<file path="config.mk">
export PLATFORM = asap7
export DESIGN_NAME = uart_tx_fifo
export DESIGN_NICKNAME = d
export VERILOG_FILES = /design/src/rtl/uart_tx_fifo.sv
export SDC_FILE = /design/constraint.sdc
export NUM_CORES = 1
export LEC_CHECK = 0
export BUFFER_PORTS_ARGS = -buffer_cell BUFx2_ASAP7_75t_R
export CAP_MARGIN = 20
export CORE_MARGIN = 1.2
export CORE_UTILIZATION = 50
export CORNER = TC
export DETAILED_ROUTE_END_ITERATION = 10
export PLACE_DENSITY = 0.76
export SLEW_MARGIN = 20
export SYNTH_ARGS = -nofsm -noshare
export SYNTH_HDL_FRONTEND = slang
export SYNTH_SLANG_ARGS = --single-unit
</file>
<file path="constraint.sdc">
# times in ps, capacitances in fF
create_clock -name clk -period 365 [get_ports clk]
set_input_delay 36.5 -clock clk [delete_from_list [all_inputs] [get_ports clk]]
set_output_delay 36.5 -clock clk [all_outputs]
set_load 1 [all_outputs]
</file>
<file path="src/rtl/uart_tx_fifo.sv">
// uart_tx_fifo
//   Byte FIFO and dispatcher that sits directly in front of uart_tx. A
//   producer can write bytes at full clock rate. The FIFO buffers up to
//   2**DEPTH_LOG2 of them and sends them one at a time to uart_tx over its
//   e_i / d_i / busy_o / done_o handshake.
//
//   Build option: define UART_TX_FIFO_OVF_EN to add the sticky ovf_o flag.
//
// Ports
//   clk        system clock; all state changes on the rising edge
//   resetn     asynchronous active-low reset
//   wr_en_i    write strobe; the byte is accepted when full_o is 0
//   wr_d_i     write data
//   full_o     registered: count == DEPTH
//   empty_o    registered: count == 0
//   count_o    number of bytes stored, 0..DEPTH
//   tx_e_o     one-cycle start pulse to uart_tx.e_i
//   tx_d_o     byte to uart_tx.d_i; held from one tx_e_o to the next
//   tx_busy_i  uart_tx.busy_o
//   tx_done_i  uart_tx.done_o, a one-cycle pulse at the end of each frame
//   ovf_o      sticky overflow flag (only with UART_TX_FIFO_OVF_EN)
module uart_tx_fifo #(
  parameter int DEPTH_LOG2 = 4
) (
  input  logic                clk,
  input  logic                resetn,
  input  logic                wr_en_i,
  input  logic [7:0]          wr_d_i,
  output logic                full_o,
  output logic                empty_o,
  output logic [DEPTH_LOG2:0] count_o,
  output logic                tx_e_o,
  output logic [7:0]          tx_d_o,
  input  logic                tx_busy_i,
  input  logic                tx_done_i
`ifdef UART_TX_FIFO_OVF_EN
  ,
  output logic                ovf_o
`endif
);

  localparam int DEPTH = 2 ** DEPTH_LOG2;
  localparam logic [DEPTH_LOG2:0]   FULL_CNT = (DEPTH_LOG2 + 1)'(DEPTH);
  localparam logic [DEPTH_LOG2-1:0] PTR_ONE  = DEPTH_LOG2'(1);

  typedef enum logic {
    ST_IDLE,
    ST_WAIT
  } state_t;

  state_t                state_reg, state_next;
  logic [7:0]            mem [DEPTH];
  logic [DEPTH_LOG2-1:0] wp_reg, rp_reg;
  logic [DEPTH_LOG2:0]   count_reg, count_next;
  logic                  full_reg, empty_reg;
  logic                  tx_e_reg;
  logic [7:0]            tx_d_reg;
  logic                  wr_acc;
  logic                  pop;

  // The write is gated by the registered full flag. A pop on the same edge
  // cannot free a slot for this write.
  assign wr_acc = wr_en_i && !full_reg;

  // Dispatcher: it pops only from IDLE. It then waits in WAIT for the frame
  // to finish, so uart_tx never sees a second start while it is busy.
  always_comb begin
    state_next = state_reg;
    pop        = 1'b0;
    case (state_reg)
      ST_IDLE: begin
        if ((count_reg != '0) && !tx_busy_i) begin
          pop        = 1'b1;
          state_next = ST_WAIT;
        end
      end
      ST_WAIT: begin
        if (tx_done_i) begin
          state_next = ST_IDLE;
        end
      end
      default: state_next = ST_IDLE;
    endcase
  end

  // A write and a pop on the same edge cancel out in the count. Both
  // pointers still advance.
  assign count_next = count_reg
                    + (DEPTH_LOG2 + 1)'(wr_acc)
                    - (DEPTH_LOG2 + 1)'(pop);

  // The storage array has no reset because its contents are don't-care
  // until they are written. This lets it map to plain RAM.
  always_ff @(posedge clk) begin
    if (wr_acc) begin
      mem[wp_reg] <= wr_d_i;
    end
  end

  always_ff @(posedge clk or negedge resetn) begin
    if (!resetn) begin
      state_reg <= ST_IDLE;
      wp_reg    <= '0;
      rp_reg    <= '0;
      count_reg <= '0;
      full_reg  <= 1'b0;
      empty_reg <= 1'b1;
      tx_e_reg  <= 1'b0;
      tx_d_reg  <= 8'h00;
    end else begin
      state_reg <= state_next;
      count_reg <= count_next;
      full_reg  <= (count_next == FULL_CNT);
      empty_reg <= (count_next == '0);
      // pop is only ever 1 in IDLE, so the pulse lasts exactly one cycle.
      tx_e_reg  <= pop;
      if (wr_acc) begin
        wp_reg <= wp_reg + PTR_ONE;
      end
      if (pop) begin
        rp_reg   <= rp_reg + PTR_ONE;
        tx_d_reg <= mem[rp_reg];
      end
    end
  end

`ifdef UART_TX_FIFO_OVF_EN
  logic ovf_reg;

  // Set by any write attempt while full. It clears only on reset.
  always_ff @(posedge clk or negedge resetn) begin
    if (!resetn) begin
      ovf_reg <= 1'b0;
    end else if (wr_en_i && full_reg) begin
      ovf_reg <= 1'b1;
    end
  end

  assign ovf_o = ovf_reg;
`endif

  assign full_o  = full_reg;
  assign empty_o = empty_reg;
  assign count_o = count_reg;
  assign tx_e_o  = tx_e_reg;
  assign tx_d_o  = tx_d_reg;

endmodule

</file>
* Word-level counts from Yosys, hierarchy flattened
Memory sizes are Yosys's and may differ from the RTL's. A register that Yosys moved wholly into a read port is not among the register bits. Cells that the tools add are included.
Storage, ports and cells: bits of input ports 13, logic and storage cells 27, register bits after elaboration 17, memories kept 1, memory bits (writable) 128
Memory list:
- mem | words 16, bits a word 8, rd ports 1, clocked after memory_dff 1, write ports 1, line 52 | logic [7:0] mem [DEPTH];
Cells by class: eq/ne operators 1, reduce and logical (&&, ||, !) cells 7, bitwise operators 1, muxes and demuxes 6, add/sub/neg operators 4
Operator list (count):
- $add A4 B1 Y4 const B | 2
- $add A5 B1 Y5 | 1
- $eq A5 B5 Y1 const B | 1
- $logic_not A5 Y1 | 1
- $mux W1 | 5
- $reduce_bool A5 Y1 | 1
- $sub A5 B1 Y5 | 1
- $logic_not A1 Y1 | 3
- $logic_and A1 B1 Y1 | 2
- $pmux W1 S2 | 1
- $not A1 Y1 | 1

* Depth between registers and ports, before layout
Gate-level depths: netlist of the first run.
depth after elaboration 6, gate-level depth with buffers 12

* Worst setup path before layout of the first run
OpenSTA, ideal clock, no wires.
path type register to register, start register count_reg[2] (netlist: count_o[2]), end register full_reg (netlist: full_o), data arrival time 340.3 ps, stages on the path, launching flop included 12, setup time 19.8 ps, clock period less this slack 360.1 ps, path buffers 0, slack 4.9 ps, path through DFFASRHQNx1 -> AND5x1 -> OR3x2 -> INVx3 -> AND2x2 -> FAx1 -> INVx1 -> OR4x1 -> AND2x2 -> XNOR2x1 -> INVx1 -> AND3x2
Between the ends: cells in the longest elaborated chain, start to end 6, elaborated cells on any way between the ends 7, those cells by class add/sub (2); eq/ne (1); mux (2); reduce/logical (2)
RTL lines:
- start, declared | line 54 | logic [DEPTH_LOG2:0] count_reg, count_next;
- start signal, assigned | line 112 | count_reg <= count_next;
- $reduce_bool A5 Y1 | line 72 | if ((count_reg != '0) && !tx_busy_i) begin
- $logic_and A1 B1 Y1 | line 72
- $mux W1 | line 72
- $mux W1 | line 70 | case (state_reg)
- via pop | line 59 | logic pop;
- $sub A5 B1 Y5 | line 90 | - (DEPTH_LOG2 + 1)'(pop);
- via count_next[4] | line 54
- $eq A5 B5 Y1 | line 113 | full_reg <= (count_next == FULL_CNT);
- end signal, assigned | line 113
- end, declared | line 55 | logic full_reg, empty_reg;
The timed path passes the listed nets, and every way through them passes these cells. A chain may end at the register's enable or synchronous reset.

* Worst setup path after layout of the first run
start register count_reg[1] (netlist: count_o[1]), end register full_reg (netlist: full_o)
Same word-level chain as after synthesis.

==> metrics.md, run 1 <==
| Metric | Value |
|---|---|
| P_sw | 958.3 µW |
| Worst-Skew Late Latency | 89 ps |
| IO Pins | 29 |
| Clock share of power | 15.1% |
| Final hold vios | 0 |
| Global-route wire length before repair | 3062 µm |
| Clk root buf | BUFx4 |
| Final #Nets | 864 |
| DR pass1 iterations | 4 |
| Die Ht | 16.97 µm |
| PD cells | 24850 mW/mm² |
| Sequential share of power | 39.9% |
| Die width | 16.97 µm |
| Multi-input logic area | 50.14 µm² |
| Gate count of the mapped netlist | 804 |
| Comb pwr share | 44.9% |
| H-tree levels | 4 |
| Core area | 207.9 µm² |
| Synth Area per Inst | 0.1320 µm² |
| Cell variety after synth | 35 |
| Max reg flops | 128 |
| Min Tclk post-route | 349.0 ps |
| Drt initial violations | 167 |
| Global Route Usage Sum | 8.400% |
| TritonCTS clock tree | done |
| Grt total ovfl | 0 |
| Rel. slew slack | 51.04% |
| Largest net degree at the start of global routing | 39 |
| Clock transition at the registers of the reported paths | 16 ps |
| Worst Path Required | 429 ps |
| Avg WL per Cell | 2.023 µm |
| Area Growth Syn to Fin | 8.229% |
| Final WL | 1958 µm |
| Final Setup Violations | 0 |
| Period utilisation layout | 95.63% |
| Yosys top cell area share | 35.16% |
| Worst vdd ir | 6572 µV |
| Post-route ant nets | 0 |
| Fin Clk Skew | 10.35 ps |
| Via Count | 6895 |
| Post-synth top area cell | DFFHQNx1 |
| Run status | finished, final reports clean |
| Total CTS buffers | 17 |
| Synth top area cells | DFFHQNx1 (35%), NAND2x1 (10%), DFFASRHQNx1 (8.9%) |
| R2R depth | 11 |
| Critical Path Source Type | flip-flop |
| Vias in the first global route | 6019 |
| Via density per instance | 7.123 |
| Internal | 1896 µW |
| WHS Path Cells | 2 |
| Die ar. | 287.9 µm² |
| Initial core utilization | 51.06% |
| Largest register by flop count | mem |
| Post-Syn Area | 106.1 µm² |
| Final std cells w/o fill | 968 |
| Placed wire-length estimate | 1289 µm |
| Ant diodes | 0 |
| Synth warnings | 1 |
| Setup bufs post-CTS | 0 |
| Clock sinks | 153 |
| P_leak | 0.08758 µW |
| Largest fanout on the critical path | 5 |
| CTS Buffer Depth | 2 |
| Crit end category | flip-flop |
| Slew Limit Fails | 0 |
| Async set-or-reset flop fraction in the synthesized netlist | 16.34% |
| Sequential cell area | 46.80 µm² |
| CP arrival | 413 ps |
| Dpl ws | 19.63 ps |
| Sequential share of the synthesized area | 44.09% |
| Fin Setup TNS | 0 ps |
| Placed Instances | 922 |
| Drc violations | 0 |
| # rows | 53 |
| GP Congestion | 0.5587 |
| Final setup margin | 15.97 ps |
| Proportion of layout cells with a drive suffix above 1 | 32.13% |
| Highest clock rate | 2865 MHz |
| Sw Ratio | 33.57% |
| PortBufs | 28 |
| Crit Path Class | reg -> reg |
| RSZ-0062 raised after global routing | no |
| PnR Total Power | 2855 µW |
| Worst hold path class | in -> reg |
| Synth Register Bits | 153 |
| Number of max-cap violations | 0 |
| Main synth FF type | DFFHQNx1 |
| Least-Margin Pin Slew | 156.7 ps |
| Fill cell count | 1064 |
-- synth_stat cells, drive strengths merged, types with 2 or more instances --
master,n
AND2,26
AND3,5
AND4,3
AND5,3
AO21,93
AO32,8
AOI221,8
BUF,64
DFFASRHQN,25
DFFHQN,128
INV,77
NAND2,121
NOR2,60
OA21,82
OA211,50
OR3,27
OR4,2
OR5,5
XNOR2,9
XOR2,2
-- stage by stage --
| step | utilization [%] | area [µm²] | hold slack, ps |
|---|---|---|---|
| detailed placement | 52.41 | 108.9 | 49.70 |
| global route | 55.26 | 114.9 | 4.281 |
| finish | 55.26 | 114.9 | 4.364 |
| global placement | 52.41 | 108.9 | 50.09 |
| CTS | 55.09 | 114.5 | 0.3931 |
| floorplan | - | 107.2 | 9.832 |
-- layer usage --
| metal | global-route usage [%] | up-vias | wire (µm) |
|---|---|---|---|
| M1 | - | 2736 | - |
| M2 | 21.32 | 3744 | 812 |
| M3 | 15.85 | 381 | 912 |
| M4 | 2.192 | 34 | 208 |
| M5 | 1.749 | 0 | 25 |
| M6 | 0 | 0 | 0 |
| M7 | 0 | - | 0 |
-- cell usage in the layout (no fill, tap or decap), types with 3 or more instances in the layout --
cell type / Yosys / layout
DFFHQNx1: 128 / 128
NAND2x1: 121 / 121
AO21x1: 93 / 93
OA21x2: 82 / 82
INVx1: 73 / 73
NOR2x1: 60 / 60
OA211x2: 50 / 50
BUFx2: 26 / 47
AND2x2: 26 / 26
OR3x1: 26 / 26
DFFASRHQNx1: 25 / 25
TIEHIx1: 1 / 25
BUFx3: 24 / 21
BUFx10: 0 / 19
XNOR2x2: 8 / 8
AOI221x1: 8 / 8
AO32x1: 8 / 8
OR5x1: 5 / 5
INVx3: 1 / 4
AND3x2: 3 / 3
INVx2: 3 / 3
AND4x1: 3 / 3
BUFx4f: 11 / 3
-- power groups by stage --
stage | combinational (µW) | clock [µW] | sequential, µW
5_1_grt | 1340 | 450 | 1160
3_5_place_dp | 1270 | 0 | 1160
6_report | 1280 | 432 | 1140
4_1_cts | 1280 | 436 | 1140
3_3_place_gp | 1260 | 0 | 1150
2_1_floorplan | 1170 | 0 | 1120
-- worst max-delay path: stages (launching register included) --
cell and delay, ps:
DFFASRHQNx1 59, AND5x1 44, OR3x2 23, INVx3 10
AND2x2 24, FAx1 29, INVx1 20, OR4x1 35
AND2x2 22, XNOR2x1 22, INVx1 13, AND3x2 28
-- logic make-up after synthesis --
family / share of synthesized area (%)
compound gates: 23.85
xor+xnor: 1.676
fa+ha+maj: 0.1923
buf+inv: 8.626
flops: 44.09
other cells: 0.04121
simple gates: 21.52
-- cell type report --
class                      instances  share of cell area [%]
sequential                       153                   40.74
tie                               25                  0.9519
inverter                          77                   2.995
timing repair buffer              67                   4.759
clock buffer                      26                   3.846
tap                              106                   2.691
clock inverter                     5                  0.3681
multi-input combinational        509                   43.65
-- repair_timing --
item / 4_1_cts / 5_1_grt
hold buffers: 10 / 5
endpoints found under the hold margin: 39 / 39
gates resized for setup: 0 / 0
-- worst paths after layout --
check	slack [ps]	start	end
max	16	count_o[1]	full_o
min	4	wr_d_i[4]	mem[11][4]
max reg2reg	16	count_o[1]	full_o
min reg2reg	65	mem[10][2]	mem[10][2]
max in group asynchronous	287	resetn	empty_o
min in group asynchronous	9	resetn	tx_d_o[2]
No activity file was read; power rests on OpenSTA's default activity.
==> inputs of run 2 (changes only) <==
CORE_ASPECT_RATIO = 0.8   (was not set)
CORE_UTILIZATION = 45   (was 50)
PLACE_DENSITY = 0.71   (was 0.76)
==> metrics.md, run 2 (same netlist as run 1, synthesis figures left out) <==
| Metric | Value |
|---|---|
| Final #Nets | 858 |
| Max reg flops | 128 |
| Commonest non-fill, non-tap cell in the layout | DFFHQNx1 |
| Crit Path Class | reg -> reg |
| Area Growth Syn to Fin | 9.327% |
| Number of max-cap violations | 0 |
| PortBufs | 28 |
| R2R depth | 11 |
| # rows | 50 |
| Global Route Usage Sum | 8.166% |
| Via Count | 7004 |
| Total CTS buffers | 17 |
| Period utilisation layout | 94.40% |
| Proportion of layout cells with a drive suffix above 1 | 31.58% |
| Post-CTS Resized | 0 |
| Fill cell count | 1132 |
| Placed wire-length estimate | 1414 µm |
| RR Endpoint | full_o |
| Post-route ant nets | 0 |
| Crit end category | flip-flop |
| Die Ht | 16.14 µm |
| Final Setup Violations | 0 |
| Worst hold margin | 5.009 ps |
| Fin Setup TNS | 0 ps |
| PD cells | 25870 mW/mm² |
| Highest clock rate | 2902 MHz |
| Run status | finished, final reports clean |
| Clock sinks | 153 |
| Largest net degree at the start of global routing | 28 |
| Rel. slew slack | 51.78% |
| Worst hold path class | in -> reg |
| Core area | 231.1 µm² |
| P_leak | 0.09014 µW |
| Worst Path Required | 433 ps |
| H-tree levels | 4 |
| Initial core utilization | 45.93% |
| Worst r2r src | count_o[4] |
| Min Tclk post-route | 344.6 ps |
| Ant diodes | 0 |
| Vias in the first global route | 5985 |
| Via density per instance | 7.334 |
| Crit path from | count_o[4] |
| Worst-Skew Late Latency | 84 ps |
| M4 wire length | 205 µm |
| Drc violations | 0 |
| Setup bufs post-CTS | 0 |
| RSZ-0062 raised after global routing | no |
| Die ar. | 315.8 µm² |
| DR pass1 iterations | 3 |
| Die width | 19.57 µm |
| Critical Path End | full_o |
| Largest fanout on the critical path | 5 |
| Least-Margin Pin Slew | 154.3 ps |
| Avg WL per Cell | 2.203 µm |
| Final hold vios | 0 |
| GP Congestion | 0.5662 |
| IO Pins | 29 |
| M3 wire length | 913 µm |
| DRT M2 WL | 955 µm |
| Critical Path Source Type | flip-flop |
| Final WL | 2104 µm |
| Slew Limit Fails | 0 |
| R2R setup slack | 20 ps |
| Fin Clk Skew | 5.580 ps |
| Clk root buf | BUFx4 |
| Drt initial violations | 216 |
| CTS Buffer Depth | 2 |
| TritonCTS clock tree | done |
| Global-route wire length before repair | 3259 µm |
| CP arrival | 412 ps |
| Largest register by flop count | mem |
| Grt total ovfl | 0 |
| Most frequent cells in the layout | DFFHQNx1 (128), NAND2x1 (121), AO21x1 (93), OA21x2 (82), INVx1 (73) |
| Clock transition at the registers of the reported paths | 16 ps |
| Worst vdd ir | 6659 µV |
-- run 2: worst min-delay path by stage --
stage	slack, ps	from	to	cells after the start
after global routing	1	wr_d_i[5]	mem[1][5]	2
after global placement	51	tx_done_i	state_reg	2
after floorplan	10	resetn	empty_o	0
final	5	wr_d_i[0]	mem[0][0]	2
after CTS	4	wr_d_i[0]	mem[1][0]	2
after detailed placement	50	tx_done_i	state_reg	2
-- run 2: layout make-up --
cell class	instances	area, µm²	area share (%)
clock inverters	4	0.3499	0.3015
multi-input cells	509	50.14	43.21
repair buffers	61	5.103	4.398
tie cells	25	1.094	0.9423
inverters	77	3.441	2.965
clock buffers	26	6.197	5.340
flip-flops and latches	153	46.80	40.33
well taps	100	2.916	2.513
-- run 2: critical path, cell delays in order, from the launching register on --
cell         delay, ps
DFFASRHQNx1         59
AND5x1              43
OR3x2               23
INVx3               11
AND2x2              24
FAx1                28
INVx1               20
OR4x1               35
AND2x2              22
XNOR2x1             22
INVx1               13
AND3x2              28
-- run 2: power by group --
part | switching [µW] | internal (µW) | total (µW)
clock network | 198 | 366 | 563
logic | 584 | 708 | 1290
registers | 199 | 948 | 1150
-- run 2: what timing repair did --
action | in CTS | in global routing
endpoints found under the hold margin | 27 | 0
setup endpoints to repair | 0 | 0
hold buffers | 8 | 0
-- run 2: per-layer routing --
layer	part of all wire (%)	vias up	global-route usage (%)
M7	0	-	0
M6	0	0	0
M5	1.4	0	1.502
M4	9.7	27	1.873
M3	43	378	14.21
M2	45	3875	22.44
M1	-	2724	-
-- run 2: stage by stage --
stage               power (µW)  std cells  setup slack, ps  utilization (%)  area [µm²]
floorplan                 2291        828            4.864                -       107.2
finish                    3002        955            20.43            50.21       116.0
detailed placement        2439        917            19.23            47.13       108.9
global placement          2435        917            22.01            47.13       108.9
global route              3092        955            8.368            50.21       116.0
CTS                       2999        955            18.80            50.21       116.0
==> inputs of run 3 (changes only) <==
BUFFER_PORTS_ARGS = -buffer_cell BUFx4_ASAP7_75t_R   (was -buffer_cell BUFx2_ASAP7_75t_R)
==> metrics.md, run 3 (same netlist as run 1, synthesis figures left out) <==
| Metric | Value |
|---|---|
| Crit end category | flip-flop |
| Crit path largest cell delay | 58 ps |
| Die width | 19.57 µm |
| Final #Nets | 860 |
| Drt initial violations | 235 |
| Fin Clk Skew | 5.815 ps |
| Clock share of power | 17.1% |
| Period utilisation layout | 94.41% |
| Number of max-cap violations | 0 |
| Drc violations | 0 |
| Comb pwr share | 44.1% |
| Fin Setup TNS | 0 ps |
| P_leak | 0.08996 µW |
| CTS Buffer Depth | 2 |
| Global-route wire length before repair | 3107 µm |
| Grt total ovfl | 0 |
| Dpl ws | 20.86 ps |
| Largest net degree at the start of global routing | 40 |
| Run status | finished, final reports clean |
| Largest register by flop count | mem |
| R2R setup slack | 20 ps |
| Core area | 231.1 µm² |
| P_sw | 983.4 µW |
| PD cells | 25330 mW/mm² |
| Post-route ant nets | 0 |
| Post-DP Area | 109.2 µm² |
| Final WL | 2023 µm |
| Sw Ratio | 33.46% |
| Clk root buf | BUFx4 |
| Die Ht | 16.14 µm |
| CP arrival | 413 ps |
| Commonest non-fill, non-tap cell in the layout | DFFHQNx1 |
| Final Cell Area | 116.1 µm² |
| PortBufs | 28 |
| Cell chain of the critical path | AND5x1 > OR3x2 > INVx3 > AND2x2 > FAx1 > INVx1 > OR4x1 > AND2x2 > XNOR2x1 > INVx1 > AND3x2 |
| Die ar. | 315.8 µm² |
| Largest fanout on the critical path | 5 |
| Via density per instance | 7.264 |
| Crit Path Class | reg -> reg |
| Least-Margin Pin Slew | 155.9 ps |
| Crit path max-delay cell type | DFFASRHQNx1 |
| Via Count | 6966 |
| Worst Path Required | 434 ps |
| Internal | 1956 µW |
| Setup bufs post-CTS | 0 |
| Worst hold path class | in -> async |
| Avg WL per Cell | 2.109 µm |
| Rel. slew slack | 51.28% |
| Min Tclk post-route | 344.6 ps |
| Most frequent cells in the layout | DFFHQNx1 (128), NAND2x1 (121), AO21x1 (93), OA21x2 (82), INVx1 (73) |
| Highest clock rate | 2902 MHz |
| Area Growth Syn to Fin | 9.341% |
| # rows | 50 |
| CP bufs+invs | 3 |
| Vias in the first global route | 5941 |
| GP Congestion | 0.5567 |
| Post-layout util | 50.22% |
| H-tree levels | 4 |
| Max reg flops | 128 |
| Worst-Skew Late Latency | 86 ps |
| Proportion of layout cells with a drive suffix above 1 | 31.90% |
| Sequential share of power | 38.8% |
| Final setup margin | 20.39 ps |
| Clock transition at the registers of the reported paths | 16 ps |
| Final hold vios | 0 |
| RSZ-0062 raised after global routing | no |
| Top delay family on crit path | simple AND/OR/NAND/NOR gates |
| Initial core utilization | 45.93% |
| Placed wire-length estimate | 1321 µm |
| DR pass1 iterations | 4 |
| Clock sinks | 153 |
| Total CTS buffers | 17 |
| Final Setup Violations | 0 |
| IO Pins | 29 |
| Slew Limit Fails | 0 |
| PnR Total Power | 2939 µW |
| Critical Path Source Type | flip-flop |
| Ant diodes | 0 |
| TritonCTS clock tree | done |
| Global Route Usage Sum | 7.789% |
| Worst vdd ir | 6795 µV |
[run 3: power groups by stage]
stage,combinational (µW),clock [µW],sequential [µW]
2_1_floorplan,1170,0,1120
3_3_place_gp,1280,0,1150
3_5_place_dp,1280,0,1160
4_1_cts,1290,505,1140
5_1_grt,1360,521,1150
6_report,1300,503,1140
[run 3: final cells by class]
cell class | count | area (µm²)
multi-input cells | 509 | 50.14
well taps | 100 | 2.916
inverters | 77 | 3.441
fillers | 1121 | 115.0
tie cells | 25 | 1.094
clock inverters | 10 | 0.9185
clock buffers | 22 | 4.870
flip-flops and latches | 153 | 46.80
repair buffers | 63 | 5.876
[run 3: repair_timing]
action | 4_1_cts | 5_1_grt
setup endpoints to repair | 0 | 0
hold buffers | 15 | 0
gates resized for setup | 0 | 0
hold endpoints to repair | 75 | 0
[run 3: path summary, 6_finish.rpt]
| kind | from | cells after the start | to |
|---|---|---|---|
| worst min-delay path | resetn | 3 | full_o |
| worst max register to register | count_o[4] | 11 | full_o |
| worst min register to register | mem[10][2] | 2 | mem[10][2] |
| worst max-delay path | count_o[4] | 11 | full_o |
| min in group clk | wr_d_i[7] | 3 | mem[1][7] |
| max in group asynchronous | resetn | 3 | empty_o |
[run 3: worst min-delay path, cell delays in order]
cell,delay [ps]
BUFx2,13
BUFx4,21
BUFx2,51
[run 3: stage by stage]
| step | std cells | hold slack, ps |
|---|---|---|
| CTS | 959 | 3.163 |
| finish | 959 | 2.669 |
| global route | 959 | 0.9792 |
| floorplan | 828 | 9.832 |
| detailed placement | 912 | 49.99 |
| global placement | 912 | 49.38 |
[run 3: metal layers]
layer	GRT usage [%]	vias up	routed length, µm
M1	-	2730	-
M2	20.88	3823	922
M3	13.49	387	864
M4	2.216	26	207
M5	1.694	0	29
M6	0	0	0
M7	0	-	0
